$ cat config.mk
export PLATFORM = ihp-sg13g2
export DESIGN_NAME = echo_pipeline_sequencer
export DESIGN_NICKNAME = d
export VERILOG_FILES = /design/src/rtl/echo_pipeline_sequencer_pkg.sv /design/src/rtl/echo_pipeline_sequencer_timer.sv /design/src/rtl/echo_pipeline_sequencer.sv
export SDC_FILE = /design/constraint.sdc
export NUM_CORES = 1
export LEC_CHECK = 0
export BUFFER_PORTS_ARGS = -buffer_cell sg13g2_buf_4
export CORE_MARGIN = 25
export CORE_UTILIZATION = 50
export DETAILED_ROUTE_END_ITERATION = 6
export PLACE_DENSITY = 0.75
export SYNTH_ARGS = -nofsm -noshare
export SYNTH_HDL_FRONTEND = slang
export SYNTH_HIERARCHICAL = 1
export SYNTH_SLANG_ARGS = --single-unit
$ cat constraint.sdc
create_clock -name clk_operation -period 3.53 [get_ports clk_operation]
set_input_delay 0.5295 -clock clk_operation [delete_from_list [all_inputs] [get_ports clk_operation]]
set_output_delay 0.5295 -clock clk_operation [all_outputs]
set_load 0.1 [all_outputs]
$ cat src/rtl/echo_pipeline_sequencer_pkg.sv
// Shared types and default timing for the echo pipeline sequencer.
// Visible to the sequencer, its wait timer and the testbench.
package echo_pipeline_sequencer_pkg;

    typedef enum logic [2:0] {
        ST_IDLE      = 3'd0,
        ST_CONV_EN   = 3'd1,
        ST_CONV_WAIT = 3'd2,
        ST_LAG_EN    = 3'd3,
        ST_LAG_WAIT  = 3'd4,
        ST_S3_EN     = 3'd5,
        ST_S3_WAIT   = 3'd6,
        ST_EMIT      = 3'd7
    } seq_state_e;

    localparam int DEF_PULSE_CYCLES  = 2;
    localparam int DEF_MIN_WAIT_CONV = 8;
    localparam int DEF_MIN_WAIT_LAG  = 600;
    localparam int DEF_MIN_WAIT_S3   = 1250;
    localparam int DEF_TIMEOUT       = 2048;

    // Width of the wait/pulse counters; wide enough for any 16-bit constant.
    localparam int TMR_W = 16;

    function automatic logic is_en_state(input seq_state_e s);
        return (s == ST_CONV_EN) || (s == ST_LAG_EN) || (s == ST_S3_EN);
    endfunction

    function automatic logic is_wait_state(input seq_state_e s);
        return (s == ST_CONV_WAIT) || (s == ST_LAG_WAIT) || (s == ST_S3_WAIT);
    endfunction

endpackage

$ cat src/rtl/echo_pipeline_sequencer_timer.sv
// Shared wait timer: counts clocks since load, flags end of the
// minimum wait and expiry of the ready timeout that follows it.
module stage_wait_timer
    import echo_pipeline_sequencer_pkg::*;
(
    input  logic             clk_i,
    input  logic             rst_i,
    input  logic             load_i,
    input  logic             run_i,
    input  logic [TMR_W-1:0] min_wait_i,
    input  logic [TMR_W-1:0] timeout_i,
    output logic             min_done_o,
    output logic             timed_out_o
);

    // cnt_q equals the number of clock edges since the load edge,
    // so the first edge where cnt_q == min is the first ready sample.
    logic [TMR_W:0]   cnt_q, cnt_d;
    logic [TMR_W-1:0] min_q;
    logic [TMR_W-1:0] tmo_q;
    logic [TMR_W:0]   limit;

    assign limit = {1'b0, min_q} + {1'b0, tmo_q};

    // Next count: restart on load, saturating increment while running.
    always_comb begin
        cnt_d = cnt_q;
        if (load_i) begin
            cnt_d = (TMR_W+1)'(1);
        end else if (run_i && (cnt_q != '1)) begin
            cnt_d = cnt_q + (TMR_W+1)'(1);
        end
    end

    // Counter and latched limits.
    always_ff @(posedge clk_i or posedge rst_i) begin
        if (rst_i) begin
            cnt_q <= '0;
            min_q <= '0;
            tmo_q <= '0;
        end else begin
            cnt_q <= cnt_d;
            if (load_i) begin
                min_q <= min_wait_i;
                tmo_q <= timeout_i;
            end
        end
    end

    assign min_done_o  = (cnt_q >= {1'b0, min_q});
    assign timed_out_o = (cnt_q >= limit);

endmodule

$ cat src/rtl/echo_pipeline_sequencer.sv
// Frame sequencer for the echo pipeline: conv -> lag -> approx/cancel,
// then forwards the selected double result with a one-cycle strobe.
module echo_pipeline_sequencer
    import echo_pipeline_sequencer_pkg::*;
#(
    parameter int PULSE_CYCLES  = DEF_PULSE_CYCLES,
    parameter int MIN_WAIT_CONV = DEF_MIN_WAIT_CONV,
    parameter int MIN_WAIT_LAG  = DEF_MIN_WAIT_LAG,
    parameter int MIN_WAIT_S3   = DEF_MIN_WAIT_S3,
    parameter int TIMEOUT       = DEF_TIMEOUT
) (
    input  logic        clk_operation,
    input  logic        rst,
    input  logic [12:0] sampling_cycle_counter,
    input  logic        enable_para_approx,
    input  logic        ready_conv,
    input  logic        ready_lag,
    input  logic        ready_approx,
    input  logic        ready_cancel,
    input  logic [63:0] e,
    input  logic [63:0] signal_without_echo,
    output logic        enable_conv,
    output logic        enable_lag,
    output logic        enable_approx,
    output logic        enable_cancel,
    output logic        enable_out,
    output logic [63:0] double_out,
    output logic [31:0] iteration,
    output logic        busy,
    output logic        err_timeout,
    output logic        err_overrun
);

    localparam logic [TMR_W-1:0] PC      = TMR_W'(PULSE_CYCLES);
    localparam logic [TMR_W-1:0] MW_CONV = TMR_W'(MIN_WAIT_CONV);
    localparam logic [TMR_W-1:0] MW_LAG  = TMR_W'(MIN_WAIT_LAG);
    localparam logic [TMR_W-1:0] MW_S3   = TMR_W'(MIN_WAIT_S3);
    localparam logic [TMR_W-1:0] TMO     = TMR_W'(TIMEOUT);

    seq_state_e       state_q;
    logic             mode_q;
    logic [TMR_W-1:0] pcnt_q;
    logic             en_conv_q;
    logic             en_lag_q;
    logic             en_approx_q;
    logic             en_cancel_q;
    logic             en_out_q;
    logic [63:0]      dout_q;
    logic [31:0]      iter_q;
    logic             err_tmo_q;
    logic             err_ovr_q;

    logic             frame_start;
    logic             pulse_done;
    logic             tmr_load;
    logic             tmr_run;
    logic [TMR_W-1:0] tmr_min;
    logic             min_done;
    logic             timed_out;
    logic             stage_ready;
    logic             stage_adv;
    logic             stage_tmo;

    assign frame_start = (sampling_cycle_counter == 13'd0);
    assign pulse_done  = (pcnt_q >= PC);
    assign tmr_load    = is_en_state(state_q) && pulse_done;
    assign tmr_run     = is_wait_state(state_q);

    // Per-stage minimum wait and ready selection; stage 3 follows the
    // mode latched at frame start, not the live mode input.
    always_comb begin
        tmr_min     = MW_CONV;
        stage_ready = 1'b0;
        unique case (state_q)
            ST_CONV_EN, ST_CONV_WAIT: begin
                tmr_min     = MW_CONV;
                stage_ready = ready_conv;
            end
            ST_LAG_EN, ST_LAG_WAIT: begin
                tmr_min     = MW_LAG;
                stage_ready = ready_lag;
            end
            ST_S3_EN, ST_S3_WAIT: begin
                tmr_min     = MW_S3;
                stage_ready = mode_q ? ready_approx : ready_cancel;
            end
            default: begin
                tmr_min     = MW_CONV;
                stage_ready = 1'b0;
            end
        endcase
    end

    assign stage_adv = tmr_run && min_done && stage_ready;
    assign stage_tmo = tmr_run && timed_out && !stage_ready;

    stage_wait_timer u_timer (
        .clk_i       (clk_operation),
        .rst_i       (rst),
        .load_i      (tmr_load),
        .run_i       (tmr_run),
        .min_wait_i  (tmr_min),
        .timeout_i   (TMO),
        .min_done_o  (min_done),
        .timed_out_o (timed_out)
    );

    // Frame FSM with registered enables, result and error flags.
    always_ff @(posedge clk_operation or posedge rst) begin
        if (rst) begin
            state_q     <= ST_IDLE;
            mode_q      <= 1'b0;
            pcnt_q      <= '0;
            en_conv_q   <= 1'b0;
            en_lag_q    <= 1'b0;
            en_approx_q <= 1'b0;
            en_cancel_q <= 1'b0;
            en_out_q    <= 1'b0;
            dout_q      <= '0;
            iter_q      <= '0;
            err_tmo_q   <= 1'b0;
            err_ovr_q   <= 1'b0;
        end else begin
            if (frame_start && (state_q != ST_IDLE)) begin
                err_ovr_q <= 1'b1;
            end
            unique case (state_q)
                ST_IDLE: begin
                    if (frame_start) begin
                        state_q   <= ST_CONV_EN;
                        mode_q    <= enable_para_approx;
                        en_conv_q <= 1'b1;
                        pcnt_q    <= TMR_W'(1);
                    end
                end
                ST_CONV_EN: begin
                    if (pulse_done) begin
                        state_q   <= ST_CONV_WAIT;
                        en_conv_q <= 1'b0;
                    end else begin
                        pcnt_q <= pcnt_q + TMR_W'(1);
                    end
                end
                ST_CONV_WAIT: begin
                    if (stage_adv) begin
                        state_q  <= ST_LAG_EN;
                        en_lag_q <= 1'b1;
                        pcnt_q   <= TMR_W'(1);
                    end else if (stage_tmo) begin
                        state_q   <= ST_IDLE;
                        err_tmo_q <= 1'b1;
                    end
                end
                ST_LAG_EN: begin
                    if (pulse_done) begin
                        state_q  <= ST_LAG_WAIT;
                        en_lag_q <= 1'b0;
                    end else begin
                        pcnt_q <= pcnt_q + TMR_W'(1);
                    end
                end
                ST_LAG_WAIT: begin
                    if (stage_adv) begin
                        state_q     <= ST_S3_EN;
                        en_approx_q <= mode_q;
                        en_cancel_q <= !mode_q;
                        pcnt_q      <= TMR_W'(1);
                    end else if (stage_tmo) begin
                        state_q   <= ST_IDLE;
                        err_tmo_q <= 1'b1;
                    end
                end
                ST_S3_EN: begin
                    if (pulse_done) begin
                        state_q     <= ST_S3_WAIT;
                        en_approx_q <= 1'b0;
                        en_cancel_q <= 1'b0;
                    end else begin
                        pcnt_q <= pcnt_q + TMR_W'(1);
                    end
                end
                ST_S3_WAIT: begin
                    if (stage_adv) begin
                        state_q  <= ST_EMIT;
                        en_out_q <= 1'b1;
                        dout_q   <= mode_q ? e : signal_without_echo;
                        if (mode_q) begin
                            iter_q <= iter_q + 32'd1;
                        end
                    end else if (stage_tmo) begin
                        state_q   <= ST_IDLE;
                        err_tmo_q <= 1'b1;
                    end
                end
                ST_EMIT: begin
                    state_q  <= ST_IDLE;
                    en_out_q <= 1'b0;
                end
                default: begin
                    state_q <= ST_IDLE;
                end
            endcase
        end
    end

    assign enable_conv   = en_conv_q;
    assign enable_lag    = en_lag_q;
    assign enable_approx = en_approx_q;
    assign enable_cancel = en_cancel_q;
    assign enable_out    = en_out_q;
    assign double_out    = dout_q;
    assign iteration     = iter_q;
    assign busy          = (state_q != ST_IDLE);
    assign err_timeout   = err_tmo_q;
    assign err_overrun   = err_ovr_q;

endmodule
==> results of run 1 <==
==> final cells by class <==
type	count	share of cell area (%)
clock inverters	12	0.288
multi-input cells	665	35.5
repair buffers	328	18.5
clock buffers	49	6.63
flip-flops and latches	172	37.1
tie cells	24	0.768
inverters	49	1.18
==> synthesized netlist by cell type, types with 2 or more instances <==
master	instances
dfrbpq_1	172
mux2_1	155
nand2_1	63
nor2_1	61
inv_1	48
xnor2_1	39
o21ai_1	38
buf_1	36
xor2_1	36
a21oi_1	29
nand3_1	26
nand4_1	26
and2_1	25
nor2b_1	24
nor3_1	22
a221oi_1	21
nand2b_1	17
nor4_1	16
a22oi_1	13
buf_2	12
a21o_1	11
or2_1	11
and4_1	9
buf_16	7
and3_1	5
buf_4	5
buf_8	5
nand3b_1	4
nor4_2	4
a21oi_2	3
nand2_2	2
==> power groups by stage <==
stage / registers [mW] / logic [mW] / clock network, mW
after floorplan: 2.66 / 0.0637 / 0
after global placement: 2.65 / 0.172 / 0
after detailed placement: 2.65 / 0.175 / 0
after CTS: 2.63 / 0.176 / 2.00
after global routing: 2.63 / 0.190 / 2.09
final: 2.63 / 0.176 / 1.98
==> routing by layer <==
layer   up-vias  GRT usage [%]  wire [um]
Metal5        -              0         12
Metal2     3437           19.3      18100
Metal4        4         0.0905        604
Metal1     4115              -          -
Metal3      118           16.9      20300
==> cell families after synthesis <==
logic type / Yosys count / synth area share [%]
and+or+nand+nor: 320 / 16.5
AOI/OAI and AO/OA: 115 / 7.01
buffers and inverters: 114 / 6.50
xor gates and xnor gates: 75 / 6.17
DFF: 172 / 47.8
muxes: 155 / 15.9
other: 2 / 0.0823
==> registers in the layout (all words and copies together) (netlist names) <==
signal,flops
enable_approx,1
err_timeout,1
state_q,3
u_timer/cnt_q,17
pcnt_q,16
enable_cancel,1
double_out,64
enable_out,1
u_timer/min_q,16
u_timer/tmo_q,16
mode_q,1
enable_lag,1
iteration,32
enable_conv,1
err_overrun,1
==> what timing repair did <==
action | in CTS | in global routing
hold buffers | 0 | 0
endpoints found under the hold margin | 0 | 0
endpoints found under the setup margin | 0 | 32
setup buffers | 0 | 2
==> final timing paths <==
kind	end	cells past startpoint	slack, ns	startpoint
min in group asynchronous	u_timer/tmo_q[1]	2	0.40	rst
min reg2reg	pcnt_q[13]	1	0.28	pcnt_q[13]
max	double_out[7]	18	0.35	u_timer/min_q[1]
max in group asynchronous	iteration[27]	5	2.22	rst
max reg2reg	double_out[7]	18	0.35	u_timer/min_q[1]
min	pcnt_q[13]	1	0.28	pcnt_q[13]
==> worst max-delay path: stages (launching register included) <==
cell	delay, ns
dfrbpq_1	0.23
nand2b_1	0.11
a221oi_1	0.22
o21ai_1	0.13
nand4_1	0.07
nand4_1	0.24
o21ai_1	0.15
a21oi_1	0.09
o21ai_1	0.11
a21oi_1	0.05
nor3_1	0.17
a21oi_1	0.11
o21ai_1	0.19
and4_1	0.23
a221oi_1	0.13
nor2_2	0.13
buf_1	0.22
buf_1	0.26
mux2_1	0.21
==> metrics.txt, run 1 <==
status=finished, violations left; violated checks=fanout limit; Sequential Area=8430 um2; register area share after synthesis=47.8%; crit end category=flop; CP Data Required Time=3.78 ns; switch share=14.6%; min Tclk post-route=3.18 ns; TAP cells=0; Root Driver=buf_8; Final period util=90.2%; die height=238 um; Max IR drop VDD=4.97 mV; worst-path fanout max=8; total negative slack=0 ns; initial antenna violation count=0; Port Buffers=251; design area=22700 um2; drt drc=0; yosys warns=4; # diodes=0; die width=238 um; Setup WS post-layout=0.347 ns; max-fanout violation count=1; PD cells=211 nW/um2; Setup-failing EPs final=0; Power, Total=4.79 mW; syn avg cell area=18.5 um2; PostCTS Resize Cnt=0; post-synth top area cell=dfrbpq_1; die area=56600 um2; largest net degree at the start of global routing=17; DR iter-0 viols=401; DP Worst Slack=0.280 ns; worst path arrival time=3.43 ns; drt via density=5.91; Synth top area share=47.8%; final hold violations=0; total wire length=39100 um; Netlist Area Pre-Place=17600 um2; GRT overflow=0; RSZ-0062 raised after global routing=no; Worst slew margin=78.7%; vias in the first global route=8392; Startpoint Class=flop; synthesized flop and latch total=172; I/O pins=252; share of cells above drive strength 1=24.1%; Final Skew=0.0131 ns; Layout Nets=1437; GRT Overall Usage=9.03%; Slew Viols, Final=0; area occupied by multi-input gates=8050 um2; leakage power=933 nW; synth top area cells=dfrbpq_1 48%, mux2_1 16%, xnor2_1 3.2%, xor2_1 3.0%, nand2_1 2.6%; Max Freq=0.314 GHz; area grow syn2layout=28.7%; dpl cell area=21100 um2; clk buf depth=3; clk sink count=172; Pre-Repair DR Iteration Count=4; fillcell total=1649; most common cell after layout, fill and taps aside=buf_4; Clock Power Share=41.3%; cts bufs inserted=49; Post-Syn Instances=953; worst slew pin tran=0.533 ns; Worst-Skew Late Latency=0.38 ns; final core utilization=65.4%; Sw Pwr=0.700 mW; core area=34700 um2; most frequent cells in the layout=251 x buf_4, 172 x dfrbpq_1, 155 x mux2_1; Initial Utilization=50.9%; Fin Hold WS=0.276 ns; Placed Cells=1236; post-DR wirelength/cell=30.1 um; first-pass GRT wire length=59100 um; depth of the CTS H-tree=5; predominant post-synthesis flop cell=dfrbpq_1; Hold Crit Class=reg -> reg; vias=7674; Combinational Power Share=3.7%; DP Wirelength=32300 um; max_cap viols=0; CTS clock-pin slew for the worst setup and hold paths=0.03 ns; # rows=49; post-synthesis cell type count=39; CTS tree=done; Internal=4.09 mW; RD Place Congestion=0.639; crit path kind=reg -> reg; Post-DRT Antenna Nets=0; Seq pwr share=55.0%; Final Non-Filler Cells=1299
No activity file was read; power rests on OpenSTA's default activity.
==> run 2, diff against run 1 <==
--- a/config.mk
+++ b/config.mk
@@ -6,10 +6,12 @@
 export NUM_CORES = 1
 export LEC_CHECK = 0
 export BUFFER_PORTS_ARGS = -buffer_cell sg13g2_buf_4
+export CELL_PAD_IN_SITES_DETAIL_PLACEMENT = 0
+export CELL_PAD_IN_SITES_GLOBAL_PLACEMENT = 1
 export CORE_MARGIN = 25
-export CORE_UTILIZATION = 50
+export CORE_UTILIZATION = 45
 export DETAILED_ROUTE_END_ITERATION = 6
-export PLACE_DENSITY = 0.75
+export PLACE_DENSITY_LB_ADDON = 0.1
 export SYNTH_ARGS = -nofsm -noshare
 export SYNTH_HDL_FRONTEND = slang
 export SYNTH_HIERARCHICAL = 1
==> run 2 against run 1 <==
Against the previous run: the flow still finishes with violations (fanout limit); via count shrank 2.3%; sequential share of layout area about the same; wire length fell by 2.5%; clock skew fell by 0.0071 ns; flip-flop and latch count did not move; worst setup slack improved by 0.078 ns; combinational power fell by 3%; global-route usage is 0.86 points lower; highest routed layer is now Metal4.
==> metrics.txt, run 2 (synthesized netlist as in run 1, its figures left out) <==
area occupied by multi-input gates=8050 um2; die area=61500 um2; Max IR drop VDD=9.34 mV; Routed Metal2 length=21100 um; CP Data Required Time=3.78 ns; vias=7496; # rows=51; Final Skew=0.00599 ns; most frequent cells in the layout=251 x buf_4, 172 x dfrbpq_1, 155 x mux2_1; leakage power=1130 nW; first-pass GRT wire length=57600 um; area grow syn2layout=28.6%; DP Worst Slack=0.425 ns; Final period util=88.0%; core area=38000 um2; Detail Route Metal4 WL=308 um; drt via density=5.79; crit path kind=reg -> reg; Slowest-stage cell, CP=and4_1; RSZ-0062 raised after global routing=no; TAP cells=0; # diodes=0; Setup-failing EPs final=0; largest stage delay on the critical path=0.24 ns; Worst-Skew Late Latency=0.37 ns; status=finished, violations left; PD cells=211 nW/um2; Hold Crit Class=reg -> reg; initial antenna violation count=0; violated checks=fanout limit; drt drc=0; Port Buffers=251; Post-DRT Antenna Nets=0; CTS Hold Bufs=0; min Tclk post-route=3.10 ns; I/O pins=252; final hold violations=0; CTS clock-pin slew for the worst setup and hold paths=0.03 ns; largest net degree at the start of global routing=17; flip-flop count of the largest register after layout=64; Slew Viols, Final=0; die height=248 um; die width=248 um; vias in the first global route=8170; worst slew pin tran=0.521 ns; CTS tree=done; Max Freq=0.322 GHz; Root Driver=buf_8; max_cap viols=0; depth of the CTS H-tree=5; worst-path fanout max=8; highest routed layer=Metal4; share of cells above drive strength 1=24.7%; max-fanout violation count=1; Layout Nets=1432; Initial Utilization=46.4%; Worst slew margin=79.2%; worst path arrival time=3.35 ns; post-DR wirelength/cell=29.4 um; WL Metal3=16700 um; crit-path cells=nand2b_1 -> a221oi_1 -> o21ai_1 -> nand4_1 -> nand4_1 -> o21ai_1 -> a21oi_1 -> o21ai_1 -> a21oi_1 -> nor3_1 -> a21oi_1 -> o21ai_1 -> and4_1 -> a221oi_1 -> buf_1 -> buf_1 -> buf_1 -> nor4_1 -> xor2_1; total negative slack=0 ns; Sequential Area=8430 um2; GRT overflow=0; DR iter-0 viols=372; GRT Overall Usage=8.18%; clk sink count=172; total wire length=38100 um; cts bufs inserted=49; Startpoint Class=flop; Pre-Repair DR Iteration Count=4; DP Wirelength=31400 um; PostCTS Resize Cnt=0; clk buf depth=3; Setup WS post-layout=0.425 ns; fillcell total=1968; post-CTS setup buffer count=0; crit end category=flop; Crit path top cell by count=o21ai_1; RD Place Congestion=0.591; most common cell after layout, fill and taps aside=buf_4
run 2: cell types whose count changed in the layout (fill, tap and decap cells not counted):
cell,previous run,this run
buf_8,33,34
buf_1,77,66
buf_2,0,5
run 2: layer usage:
| metal | global-route usage, % | vias to the layer above |
|---|---|---|
| Metal5 | 0 | - |
| Metal4 | 0.0210 | 0 |
| Metal3 | 13.1 | 58 |
| Metal2 | 20.3 | 3349 |
| Metal1 | - | 4089 |
run 2: final timing paths:
check	start	slack, ns	endpoint	cells after the start
worst min register to register	pcnt_q[12]	0.27	pcnt_q[12]	1
worst max-delay path	u_timer/min_q[1]	0.43	iteration[25]	19
worst max register to register	u_timer/min_q[1]	0.43	iteration[25]	19
worst min-delay path	pcnt_q[12]	0.27	pcnt_q[12]	1
min in group asynchronous	rst	0.47	double_out[27]	2
max in group asynchronous	rst	2.28	double_out[6]	5
run 2: worst max-delay path, delay by kind of cell (launching register included):
kind | cells | cell delay, ns
compound gates | 9 | 1.11
xor+xnor | 1 | 0.14
simple gates | 6 | 1.04
flops | 1 | 0.23
buf+inv | 3 | 0.48
run 2: through the flow:
| step | cell area [um2] | hold WS, ns | power (mW) | std cells | utilization (%) |
|---|---|---|---|---|---|
| global placement | 21100 | 0.265 | 2.82 | 1233 | 55.5 |
| finish | 22700 | 0.273 | 4.78 | 1294 | 59.6 |
| global route | 22700 | 0.295 | 4.93 | 1294 | 59.6 |
| CTS | 22700 | 0.276 | 4.81 | 1294 | 59.6 |
| floorplan | 17800 | 0.257 | 2.72 | 975 | - |
| detailed placement | 21100 | 0.270 | 2.83 | 1233 | 55.5 |
run 2: report_power, final:
group / internal [mW] / switching, mW
Sequential: 2.63 / 0.00740
Combinational: 0.108 / 0.0625
Clock: 1.35 / 0.624
run 2: final cells by class:
cell class                      instances  share of cell area (%)
Timing Repair Buffer                  323                    18.5
Tie cell                               24                   0.768
Multi-Input combinational cell        665                    35.5
Clock buffer                           49                    6.63
Clock inverter                         12                   0.288
Sequential cell                       172                    37.2
Inverter                               49                    1.18
==> run 3, diff against run 2 <==
--- a/config.mk
+++ b/config.mk
@@ -12,6 +12,7 @@
 export CORE_UTILIZATION = 45
 export DETAILED_ROUTE_END_ITERATION = 6
 export PLACE_DENSITY_LB_ADDON = 0.1
+export RECOVER_POWER = 25
 export SYNTH_ARGS = -nofsm -noshare
 export SYNTH_HDL_FRONTEND = slang
 export SYNTH_HIERARCHICAL = 1
==> run 3 against run 2 <==
Against the previous run: the run still ends with fanout limit unresolved; wire length is essentially flat; clock skew unchanged; hold slack did not move; final cell count stayed put; critical path depth stayed put; critical path type unchanged; critical endpoint unchanged; highest routed layer unchanged.
==> metrics.txt, run 3 (synthesized netlist as in run 1, its figures left out) <==
status=finished, violations left; violated checks=fanout limit; total negative slack=0 ns; GRT Overall Usage=8.18%; share of cells above drive strength 1=24.6%; Startpoint Class=flop; CP Capture Point=iteration[25]; depth of the CTS H-tree=5; worst-path fanout max=8; Worst slew margin=79.2%; highest routed layer=Metal4; Crit path top cell by count=o21ai_1; Pre-Repair DR Iteration Count=4; I/O pins=252; WL Metal3=16700 um; cts bufs inserted=49; vias=7497; Slowest-stage cell, CP=and4_1; max_cap viols=0; largest stage delay on the critical path=0.24 ns; Worst Setup SP=u_timer/min_q[1]; Crit. path cell count=19; leakage power=1130 nW; Final period util=88.0%; # diodes=0; worst path bufs/invs=3; clk sink count=172; CP top delay family=compound AO/OA/AOI/OAI gates; post-DR wirelength/cell=29.4 um; min Tclk post-route=3.10 ns; Worst-Skew Late Latency=0.37 ns; Max IR drop VDD=9.34 mV; die width=248 um; Detail Route Metal4 WL=308 um; Sw Pwr=0.693 mW; first-pass GRT wire length=57600 um; Routed Metal2 length=21100 um; switch share=14.5%; Reg-to-Reg End=iteration[25]; Post-DRT Antenna Nets=0; Internal=4.09 mW; RR Startpoint=u_timer/min_q[1]; drt drc=0; vias in the first global route=8170; initial antenna violation count=0; Initial Utilization=46.4%; Hold Crit Class=reg -> reg; RD Place Congestion=0.591; Fin Hold WS=0.273 ns; DP Worst Slack=0.425 ns; # rows=51; CTS tree=done; area grow syn2layout=28.6%; PostCTS Resize Cnt=0; crit-path cells=nand2b_1 -> a221oi_1 -> o21ai_1 -> nand4_1 -> nand4_1 -> o21ai_1 -> a21oi_1 -> o21ai_1 -> a21oi_1 -> nor3_1 -> a21oi_1 -> o21ai_1 -> and4_1 -> a221oi_1 -> buf_1 -> buf_1 -> buf_1 -> nor4_1 -> xor2_1; RSZ-0062 raised after global routing=no; Max Freq=0.322 GHz; Setup-failing EPs final=0; GRT overflow=0; post-CTS setup buffer count=0; worst path arrival time=3.35 ns; crit path kind=reg -> reg; core area=38000 um2; most frequent cells in the layout=250 x buf_4, 172 x dfrbpq_1, 155 x mux2_1; DP Wirelength=31400 um; Root Driver=buf_8; Layout Nets=1432; flip-flop count of the largest register after layout=64; final hold violations=0; Port Buffers=251; clk buf depth=3; Setup WS post-layout=0.425 ns; DR iter-0 viols=371; die height=248 um; Clock Power Share=41.4%; CP Data Required Time=3.78 ns; total wire length=38100 um; largest net degree at the start of global routing=17; PD cells=211 nW/um2; crit end category=flop; die area=61500 um2; CTS clock-pin slew for the worst setup and hold paths=0.03 ns; Reg2Reg Depth=19; Combinational Power Share=3.6%; drt via density=5.79; fillcell total=1968; Slew Viols, Final=0; CTS Hold Bufs=0; Seq pwr share=55.1%; R2R Setup Slk=0.43 ns; max-fanout violation count=1; Final Skew=0.00599 ns; most common cell after layout, fill and taps aside=buf_4; TAP cells=0; worst slew pin tran=0.521 ns
==> run 3: cell types whose count changed in the layout (fill, tap and decap cells not counted), sizes merged <==
cell,delta
buf,-1
dlygate4sd2,+1
==> run 3: stage by stage <==
stage                     util (%)  area (um2)  instances  total power, mW
final                         59.6       22700       1294             4.78
after floorplan                  -       17800        975             2.72
after CTS                     59.6       22700       1294             4.81
after detailed placement      55.5       21100       1233             2.83
after global routing          59.6       22700       1294             4.93
after global placement        55.5       21100       1233             2.82
==> run 3: layout make-up <==
cell class / instances / area (um2) / area share, %
clock buffers: 49 / 1500 / 6.63
clock inverters: 12 / 65.3 / 0.288
inverters: 49 / 269 / 1.18
multi-input cells: 665 / 8050 / 35.5
flip-flops and latches: 172 / 8430 / 37.2
tie cells: 24 / 174 / 0.768
repair buffers: 323 / 4190 / 18.5
==> run 3: worst min path at each step <==
stage,slack [ns],depth (start not counted),start,endpoint
final,0.27,1,pcnt_q[12],pcnt_q[12]
after global routing,0.29,1,pcnt_q[15],pcnt_q[15]
after CTS,0.28,1,pcnt_q[12],pcnt_q[12]
after global placement,0.27,1,pcnt_q[13],pcnt_q[13]
after detailed placement,0.27,1,pcnt_q[12],pcnt_q[12]
after floorplan,0.26,1,pcnt_q[13],pcnt_q[13]
==> run 3: metal layers <==
metal / vias to the layer above / GRT usage [%]
Metal5: - / 0
Metal4: 0 / 0.0210
Metal3: 58 / 13.1
Metal2: 3350 / 20.3
Metal1: 4089 / -
==> run 3: power groups by stage <==
stage	Sequential [mW]	Combinational [mW]	Clock (mW)
floorplan	2.66	0.0637	0
global placement	2.65	0.169	0
detailed placement	2.66	0.171	0
CTS	2.63	0.172	2.01
global route	2.63	0.185	2.11
finish	2.63	0.171	1.98
